[src/rtl/cct_xyz_interp.sv]
// CCT (Kelvin) to white-point XYZ: xy LUT lookup, linear interpolation, then
// X = x/y and Z = (1-x-y)/y through one shared restoring divider.
module cct_xyz_interp #(
  parameter int unsigned DATA_W    = 32,
  parameter int unsigned FRAC_BITS = 16,
  parameter int unsigned N_NODES   = 12,
  parameter int unsigned CCT_MIN   = 3000,
  parameter int unsigned STEP_LOG2 = 9,
  parameter int unsigned Y_MIN     = 128,
  localparam int unsigned ADDR_W   = $clog2(N_NODES)
) (
  input  logic                   clk,
  input  logic                   rst,
  input  logic [15:0]            cct_in,
  input  logic                   cct_valid,
  output logic                   cct_ready,
  input  logic                   lut_we,
  input  logic [ADDR_W-1:0]      lut_addr,
  input  logic [2*FRAC_BITS-1:0] lut_wdata,
  output logic [3*DATA_W-1:0]    xyz_out,
  output logic                   xyz_valid,
  input  logic                   xyz_ready,
  output logic                   div_err
);

  localparam int unsigned CCT_MAX = CCT_MIN + ((N_NODES - 1) << STEP_LOG2);
  localparam int unsigned IW      = FRAC_BITS + STEP_LOG2 + 1;
  localparam int unsigned REM_W   = FRAC_BITS + 1;
  localparam int unsigned TRL_W   = REM_W + 1;
  localparam int unsigned DVD_W   = DATA_W + FRAC_BITS + 1;
  localparam int unsigned CNT_W   = $clog2(DATA_W);
  localparam int unsigned ONE     = 1 << FRAC_BITS;

  typedef enum logic [2:0] {IDLE, LOOKUP, INTERP, DIV_X, DIV_Z, OUT} state_t;

  state_t                 state_q, state_d;
  logic                   lk_q, lk_d;
  logic [15:0]            cct_q, cct_d;
  logic [ADDR_W-1:0]      idx0_q, idx0_d, idx1_q, idx1_d;
  logic [STEP_LOG2-1:0]   frac_q, frac_d;
  logic [FRAC_BITS-1:0]   x0_q, x0_d, x1_q, x1_d, y0_q, y0_d, y1_q, y1_d;
  logic [FRAC_BITS-1:0]   yd_q, yd_d;
  logic [REM_W-1:0]       zn_q, zn_d, rem_q, rem_d;
  logic [DATA_W-1:0]      quo_q, quo_d, xr_q, xr_d;
  logic                   ovf_q, ovf_d;
  logic [CNT_W-1:0]       cnt_q, cnt_d;
  logic [3*DATA_W-1:0]    xyz_q, xyz_d;
  logic                   valid_q, valid_d, err_q, err_d;
  logic [2*FRAC_BITS-1:0] lut_q [N_NODES];
  logic [2*FRAC_BITS-1:0] lut_d [N_NODES];

  logic [15:0]            off;
  logic [ADDR_W-1:0]      node;
  logic [FRAC_BITS-1:0]   xi, yi;
  logic [REM_W-1:0]       sum;
  logic [TRL_W-1:0]       trial;
  logic                   step_ge;
  logic [REM_W-1:0]       rem_step;
  logic [DATA_W-1:0]      quo_step, div_res;
  logic                   pl_en;
  logic [REM_W-1:0]       pl_num;
  logic [FRAC_BITS-1:0]   pl_den;
  logic [DVD_W-1:0]       dvd;
  logic [REM_W-1:0]       hi;

  // a + floor((b-a)*f / 2^STEP_LOG2), signed arithmetic
  function automatic logic [FRAC_BITS-1:0] lerp(input logic [FRAC_BITS-1:0] a,
                                                 input logic [FRAC_BITS-1:0] b,
                                                 input logic [STEP_LOG2-1:0] f);
    logic signed [IW-1:0] d, p;
    d = $signed(IW'(b)) - $signed(IW'(a));
    p = (d * $signed(IW'(f))) >>> STEP_LOG2;
    return FRAC_BITS'(p + $signed(IW'(a)));
  endfunction

  always_comb begin
    state_d = state_q;  lk_d   = lk_q;   cct_d  = cct_q;
    idx0_d  = idx0_q;   idx1_d = idx1_q; frac_d = frac_q;
    x0_d    = x0_q;     x1_d   = x1_q;   y0_d   = y0_q;   y1_d = y1_q;
    yd_d    = yd_q;     zn_d   = zn_q;   rem_d  = rem_q;  quo_d = quo_q;
    ovf_d   = ovf_q;    cnt_d  = cnt_q;  xr_d   = xr_q;   xyz_d = xyz_q;
    valid_d = valid_q;  err_d  = err_q;  lut_d  = lut_q;
    cct_ready = 1'b0;
    pl_en  = 1'b0;
    pl_num = '0;
    pl_den = '0;

    off  = cct_q - 16'(CCT_MIN);
    node = ADDR_W'(off >> STEP_LOG2);
    xi   = lerp(x0_q, x1_q, frac_q);
    yi   = lerp(y0_q, y1_q, frac_q);
    sum  = REM_W'(xi) + REM_W'(yi);

    // one restoring-divide iteration: quotient bits shift in where dividend bits leave
    trial    = {rem_q, quo_q[DATA_W-1]};
    step_ge  = trial >= TRL_W'(yd_q);
    rem_step = step_ge ? REM_W'(trial - TRL_W'(yd_q)) : REM_W'(trial);
    quo_step = {quo_q[DATA_W-2:0], step_ge};
    div_res  = ovf_q ? '1 : quo_step;

    case (state_q)
      IDLE: begin
        cct_ready = ~lut_we & ~rst;
        if (lut_we) begin
          if (32'(lut_addr) < N_NODES) lut_d[lut_addr] = lut_wdata;
        end else if (cct_valid) begin
          if (32'(cct_in) < CCT_MIN)      cct_d = 16'(CCT_MIN);
          else if (32'(cct_in) > CCT_MAX) cct_d = 16'(CCT_MAX);
          else                            cct_d = cct_in;
          err_d   = 1'b0;
          lk_d    = 1'b0;
          state_d = LOOKUP;
        end
      end
      LOOKUP: begin
        if (!lk_q) begin
          idx0_d = node;
          frac_d = STEP_LOG2'(off);
          if (32'(node) == N_NODES - 1) begin
            idx1_d = node;
            frac_d = '0;
          end else begin
            idx1_d = node + ADDR_W'(1);
          end
          lk_d = 1'b1;
        end else begin
          x0_d    = lut_q[idx0_q][FRAC_BITS-1:0];
          y0_d    = lut_q[idx0_q][2*FRAC_BITS-1:FRAC_BITS];
          x1_d    = lut_q[idx1_q][FRAC_BITS-1:0];
          y1_d    = lut_q[idx1_q][2*FRAC_BITS-1:FRAC_BITS];
          state_d = INTERP;
        end
      end
      INTERP: begin
        if (32'(yi) < Y_MIN) begin
          err_d   = 1'b1;
          xyz_d   = {{DATA_W{1'b1}}, DATA_W'(ONE), {DATA_W{1'b1}}};
          valid_d = 1'b1;
          state_d = OUT;
        end else begin
          zn_d    = (32'(sum) >= ONE) ? '0 : REM_W'(ONE) - sum;
          pl_en   = 1'b1;
          pl_num  = REM_W'(xi);
          pl_den  = yi;
          cnt_d   = '0;
          state_d = DIV_X;
        end
      end
      DIV_X: begin
        rem_d = rem_step;
        quo_d = quo_step;
        cnt_d = cnt_q + CNT_W'(1);
        if (cnt_q == CNT_W'(DATA_W - 1)) begin
          xr_d    = div_res;
          err_d   = err_q | ovf_q;
          pl_en   = 1'b1;
          pl_num  = zn_q;
          pl_den  = yd_q;
          cnt_d   = '0;
          state_d = DIV_Z;
        end
      end
      DIV_Z: begin
        rem_d = rem_step;
        quo_d = quo_step;
        cnt_d = cnt_q + CNT_W'(1);
        if (cnt_q == CNT_W'(DATA_W - 1)) begin
          xyz_d   = {div_res, DATA_W'(ONE), xr_q};
          err_d   = err_q | ovf_q;
          valid_d = 1'b1;
          state_d = OUT;
        end
      end
      OUT: begin
        if (valid_q && xyz_ready) begin
          valid_d = 1'b0;
          state_d = IDLE;
        end
      end
      default: state_d = IDLE;
    endcase

    // divider preload; a high part >= y means the quotient cannot fit DATA_W bits
    dvd = DVD_W'(pl_num) << FRAC_BITS;
    hi  = dvd[DVD_W-1:DATA_W];
    if (pl_en) begin
      ovf_d = hi >= REM_W'(pl_den);
      rem_d = ovf_d ? '0 : hi;
      quo_d = dvd[DATA_W-1:0];
      yd_d  = pl_den;
    end
  end

  always_ff @(posedge clk or posedge rst) begin
    if (rst) begin
      state_q <= IDLE;  lk_q <= 1'b0;  cct_q <= '0;
      idx0_q  <= '0;    idx1_q <= '0;  frac_q <= '0;
      x0_q    <= '0;    x1_q <= '0;    y0_q <= '0;    y1_q <= '0;
      yd_q    <= '0;    zn_q <= '0;    rem_q <= '0;   quo_q <= '0;
      ovf_q   <= 1'b0;  cnt_q <= '0;   xr_q <= '0;    xyz_q <= '0;
      valid_q <= 1'b0;  err_q <= 1'b0;
      for (int i = 0; i < N_NODES; i++) lut_q[i] <= '0;
    end else begin
      state_q <= state_d;  lk_q <= lk_d;    cct_q <= cct_d;
      idx0_q  <= idx0_d;   idx1_q <= idx1_d; frac_q <= frac_d;
      x0_q    <= x0_d;     x1_q <= x1_d;    y0_q <= y0_d;   y1_q <= y1_d;
      yd_q    <= yd_d;     zn_q <= zn_d;    rem_q <= rem_d; quo_q <= quo_d;
      ovf_q   <= ovf_d;    cnt_q <= cnt_d;  xr_q <= xr_d;   xyz_q <= xyz_d;
      valid_q <= valid_d;  err_q <= err_d;
      for (int i = 0; i < N_NODES; i++) lut_q[i] <= lut_d[i];
    end
  end

  assign xyz_out   = xyz_q;
  assign xyz_valid = valid_q;
  assign div_err   = err_q;

endmodule

[config.mk]
export PLATFORM = asap7
export DESIGN_NAME = cct_xyz_interp
export DESIGN_NICKNAME = d
export VERILOG_FILES = /design/src/rtl/cct_xyz_interp.sv
export SDC_FILE = /design/constraint.sdc
export NUM_CORES = 2
export LEC_CHECK = 0
export BUFFER_PORTS_ARGS = -buffer_cell BUFx4_ASAP7_75t_R
export CORE_ASPECT_RATIO = 1.5
export CORE_MARGIN = 1
export CORE_UTILIZATION = 62
export CORNER = TC
export DETAILED_ROUTE_END_ITERATION = 10
export PLACE_DENSITY_LB_ADDON = 0.2
export SYNTH_ARGS = -nofsm -noshare
export SYNTH_HDL_FRONTEND = slang
export SYNTH_SLANG_ARGS = --single-unit
[constraint.sdc]
# times in ps, capacitances in fF
create_clock -name clk -period 7270 [get_ports clk]
set_input_delay 363.5 -clock clk [delete_from_list [all_inputs] [get_ports clk]]
set_output_delay 363.5 -clock clk [all_outputs]
set_load 2 [all_outputs]
Yosys cells after proc, flatten, opt, wreduce, memory -nomap -nowiden --
Index checks and enable logic that the tools add are counted.
Cells by class: $add $sub $neg 10, multiply operators 2, magnitude comparators 11, equality and inequality tests 16, muxes and demuxes 54, bitwise gates (word level) 9, reduce and logical (&&, ||, !) cells 22
Operator list (count):
- bitwise mux 384 bit | 1
- binary-select mux 32 bit (select 4 bit) | 2
- two-way mux 32 bit | 8
- two-way mux 96 bit | 2
- one-hot mux 96 bit (2 select lines) | 1
- demux 32 bit (select 4 bit) | 1
- two-way mux 17 bit | 5
- multiplier 17 x 10 -> 25 bit | 2
- two-way mux 16 bit | 3
- one-hot mux 17 bit (2 select lines) | 1
- subtractor 16 x 16 -> 17 bit | 2
- adder 16 bit | 2
- one-hot mux 16 bit (2 select lines) | 1
- two-way mux 13 bit | 2
- two-way mux 3 bit | 7
- >= comparator 18 x 16 -> 1 bit | 1
- one-hot mux 3 bit (6 select lines) | 1
- adder 16 x 16 -> 17 bit | 1
- >= comparator 17 bit (second input constant) | 1
- subtractor 17 x 16 -> 17 bit | 1
- subtractor 17 bit (first input constant) | 1
- >= comparator 1 x 16 -> 1 bit | 1
- greater-than comparator 16 x 14 -> 1 bit (second input constant) | 1
- less-than comparator 16 x 12 -> 1 bit (second input constant) | 1
- 35 further kinds | 75
Storage, ports and cells: register bits after elaboration 700, input port bits 57, logic and storage cells 156

Longest topological paths before layout --
depth in word-level cells 9, gate-level depth with buffers 47, gate-level depth less buffers 44

Worst setup path before layout --
Ideal clock, no wire load.
kind input to output, from in rst, to out cct_ready, arrival time 2671.8 ps, required time 6906.5 ps, slack 4234.7 ps, stages 2, cells stage by stage INVx1 AND3x1
On the way: longest elaborated chain between the ends 3
Ends and longest elaborated chain:
- start, declared | line 13 | input logic rst,
- inverter 1 bit | line 103 | cct_ready = ~lut_we & ~rst;
- bitwise AND 1 bit | line 103
- two-way mux 1 bit | line 101 | case (state_q)
- end, declared | line 16 | output logic cct_ready,
No other way between the ends.

Worst setup path in the final report --
from reg y0_q[2], to reg xyz_q[16], in the netlist xyz_out[16]
On the way: longest elaborated chain between the ends 6
Ends and longest elaborated chain:
- start, declared | line 41 | logic [FRAC_BITS-1:0] x0_q, x0_d, x1_q, x1_d, y0_q, y0_d, y1_q, y1_d;
- start signal, assigned | line 198 | x0_q <= '0; x1_q <= '0; y0_q <= '0; y1_q <= '0;
- start signal, assigned | line 206 | x0_q <= x0_d; x1_q <= x1_d; y0_q <= y0_d; y1_q <= y1_d;
- subtractor 16 x 16 -> 17 bit | line 71 | d = $signed(IW'(b)) - $signed(IW'(a));
- multiplier 17 x 10 -> 25 bit | line 72 | p = (d * $signed(IW'(f))) >>> STEP_LOG2;
- adder 16 bit (*) | line 73 | return FRAC_BITS'(p + $signed(IW'(a)));
- less-than comparator 16 x 8 -> 1 bit (*) | line 135 | if (32'(yi) < Y_MIN) begin
- != test 2 bit (no source line) (*)
- AND reduction 3 bit (no source line) (*)
- end signal, assigned | line 208 | ovf_q <= ovf_d; cnt_q <= cnt_d; xr_q <= xr_d; xyz_q <= xyz_d;
- end, declared | line 47 | logic [3*DATA_W-1:0] xyz_q, xyz_d;
Mark *: on every way between the ends. The rest lies on a longest branch, timed or not. A chain may end at the register's enable or synchronous reset.

==> impl_metrics.json <==
{
  "leakage_nw": 838,
  "drt_iter0_drc": 1670,
  "status": "completed",
  "start_util_pct": 62.2,
  "synthFlopType": "DFFASRHQNx1",
  "tightestPinTransition_ps": 302,
  "synth_largest_area_cell": "DFFASRHQNx1",
  "synth.most_common_cell": "INVx1",
  "wire_per_inst_um": 2.79,
  "routed_wl_um": 20000,
  "slew_headroom_pct": 5.67,
  "coreArea_sq_um": 1290,
  "highest_layer": "M7",
  "fin_util_pct": 65.8,
  "endpoint_kind": "register",
  "clockBufferDepth": 3,
  "m2_length_um": 5380,
  "fp.dieH_um": 46.1,
  "cp.arrival_ps": 1856,
  "grt_pass1_wl_um": 29900,
  "grt_use_total_pct": 16.3,
  "grt_max_degree": 150,
  "ys_ff_latch": 669,
  "hold_buffers": 0,
  "synth_area_sq_um": 804,
  "cts_made_buffers": 36,
  "rsz0062_at_grt": "false",
  "synthArstFlopShare_pct": 100,
  "setup_viol": 0,
  "placed_area_sq_um": 830,
  "clock_skew_ps": 11.1,
  "ioPinCount": 156,
  "yosysSeqAreaShare_pct": 31.5,
  "vias_per_cell": 8.21,
  "ir_worst_vdd_v": 0.000200,
  "start_kind": "register",
  "layout-drive-gt1-share_pct": 29.0,
  "finalCritPeriodShare_pct": 24.6,
  "syn-instance-count": 6285,
  "drc": 0,
  "htreeDepth": 2,
  "maxSlewViolCount": 0,
  "vias": 58800,
  "ant_nets": 0,
  "finalHoldViolCount": 0,
  "gp_congestion": 0.655,
  "m4_length_um": 2170,
  "syn_to_final_growth_pct": 5.84,
  "num_antenna_cells": 0,
  "die_w_um": 31.4,
  "cts-root-buf": "BUFx16f",
  "clock_sinks": 669,
  "pwr_density_cell_nw_per_um2": 215,
  "wl_m3_um": 11300,
  "max_stage_delay_ps": 128,
  "cts_tree": "done",
  "portBuffers": 124,
  "grt_pass1_vias": 53500,
  "clk_pin_slew_ps": 17,
  "dieArea_sq_um": 1450,
  "cp.required_ps": 7334,
  "place_ws_ps": 5507,
  "cap_violations": 0,
  "min_period_ps": 1792,
  "fp-row-count": 163,
  "min_path_type": "register to register",
  "ys_top_cells_by_count": "INVx1, NAND2x1, DFFASRHQNx1",
  "post-cts-setup-buffers": 0,
  "nets": 7025,
  "drt_first_pass_iters": 6,
  "clk_latency_ps": 90,
  "p_total_uw": 183,
  "yosysUniqueCellTypes": 46,
  "yosysWarningCount": 1,
  "cp_max_fo": 45,
  "ys_top_cells_by_area": "DFFASRHQNx1, NAND2x1, OA21x2",
  "hpwl_um": 14300,
  "critPathKind": "register to register",
  "finalInstanceArea_sq_um": 851,
  "syn_area_per_cell_sq_um": 0.128,
  "tns_ps": 0,
  "worst_slack_ps": 5478,
  "grt_overflow_total": 0,
  "cts_resized": 0,
  "cp_slowest_cell": "FAx1",
  "synth_top_area_share_pct": 31.5,
  "fmax_ghz": 0.558
}
-- power by group --
part | internal (mW) | switching (mW) | total (mW)
Clock | 0.0585 | 0.0402 | 0.0988
Sequential | 0.0755 | 0 | 0.0756
Combinational | 0.000968 | 0.00666 | 0.00832
-- placed cells by master, fill, tap and decap left out, types with 13 or more instances in the layout --
master,count
OR4x1,37
OAI21x1,60
AO221x1,31
INVx1,818
TIELOx1,31
DFFASRHQNx1,669
NAND3x1,13
AOI22x1,32
BUFx3,61
AO22x1,23
AO31x2,22
AND2x2,176
OA21x2,508
XNOR2x2,245
XOR2x2,65
AO211x2,13
TIEHIx1,669
AND3x1,206
AOI21x1,150
AO32x1,99
AO21x1,417
OA22x2,16
MAJx2,77
OA211x2,383
BUFx24,33
BUFx4,124
NAND2x1,741
OR2x2,160
OAI22x1,28
AND4x1,37
NOR2x1,229
OR3x1,221
FAx1,240
AOI211x1,17
-- worst max-delay path: cells and delay by family, from the launching register on --
kind / cells / cell delay (ps)
flip-flops: 1 / 95
adder cells (fa/ha/maj): 5 / 332
AO/OA/AOI/OAI: 13 / 573
XOR/XNOR: 2 / 117
buffers and inverters: 6 / 193
AND/OR/NAND/NOR: 9 / 407
-- final cells by class --
class	instances	area, sq um
Multi-Input combinational cell	4302	478
Inverter	823	36.1
Sequential cell	669	254
Fill cell	7026	442
Tie cell	700	30.6
Clock buffer	58	18.9
Timing Repair Buffer	196	20.1
Clock inverter	7	1.72
Tap cell	408	11.9
-- cell families (layout without fill, tap and decap cells) --
| logic type | count (synthesis) | in the layout | synth area share [%] |
|---|---|---|---|
| and+or+nand+nor | 1842 | 1842 | 20.4 |
| buffers and inverters | 1312 | 1084 | 8.99 |
| xor gates and xnor gates | 311 | 311 | 6.20 |
| AOI/OAI and AO/OA | 1832 | 1832 | 25.5 |
| other | 2 | 700 | 0.0109 |
| DFF | 669 | 669 | 31.5 |
| adders and majority gates | 317 | 317 | 7.35 |
-- state kept, by name (all words and copies together) (netlist names) --
register,flops
y1_q,16
quo_q,32
div_err,1
lk_q,1
zn_q,17
xyz_valid,1
xyz_out,65
lut_q,384
x1_q,16
xr_q,32
x0_q,16
idx0_q,4
cct_q,13
yd_q,16
state_q,3
cnt_q,5
rem_q,17
frac_q,9
ovf_q,1
y0_q,16
idx1_q,4
-- per-layer routing --
layer  global-route usage (%)  vias up
M6                    0.00848       10
M1                          -    20700
M7                      0.424        -
M5                       5.70       12
M4                       2.46      578
M2                       31.4    33200
M3                       39.1     4333
-- per-stage QoR --
step	std cells	hold WS [ps]
after CTS	7162	56.1
after floorplan	6983	53.9
after detailed placement	7097	56.0
after global routing	7163	57.8
after global placement	7097	55.9
final	7163	55.7
-- path summary, 6_finish.rpt --
path	start	endpoint	slack (ps)	depth (start not counted)
min	xyz_out[48]	xyz_out[48]	56	1
min in group asynchronous	rst	cct_q[12]	321	3
max in group asynchronous	rst	lut_q[362]	6655	5
max reg2reg	y0_q[2]	xyz_out[16]	5478	35
min reg2reg	xyz_out[48]	xyz_out[48]	56	1
max	y0_q[2]	xyz_out[16]	5478	35
No activity file was read; power rests on OpenSTA's default activity.
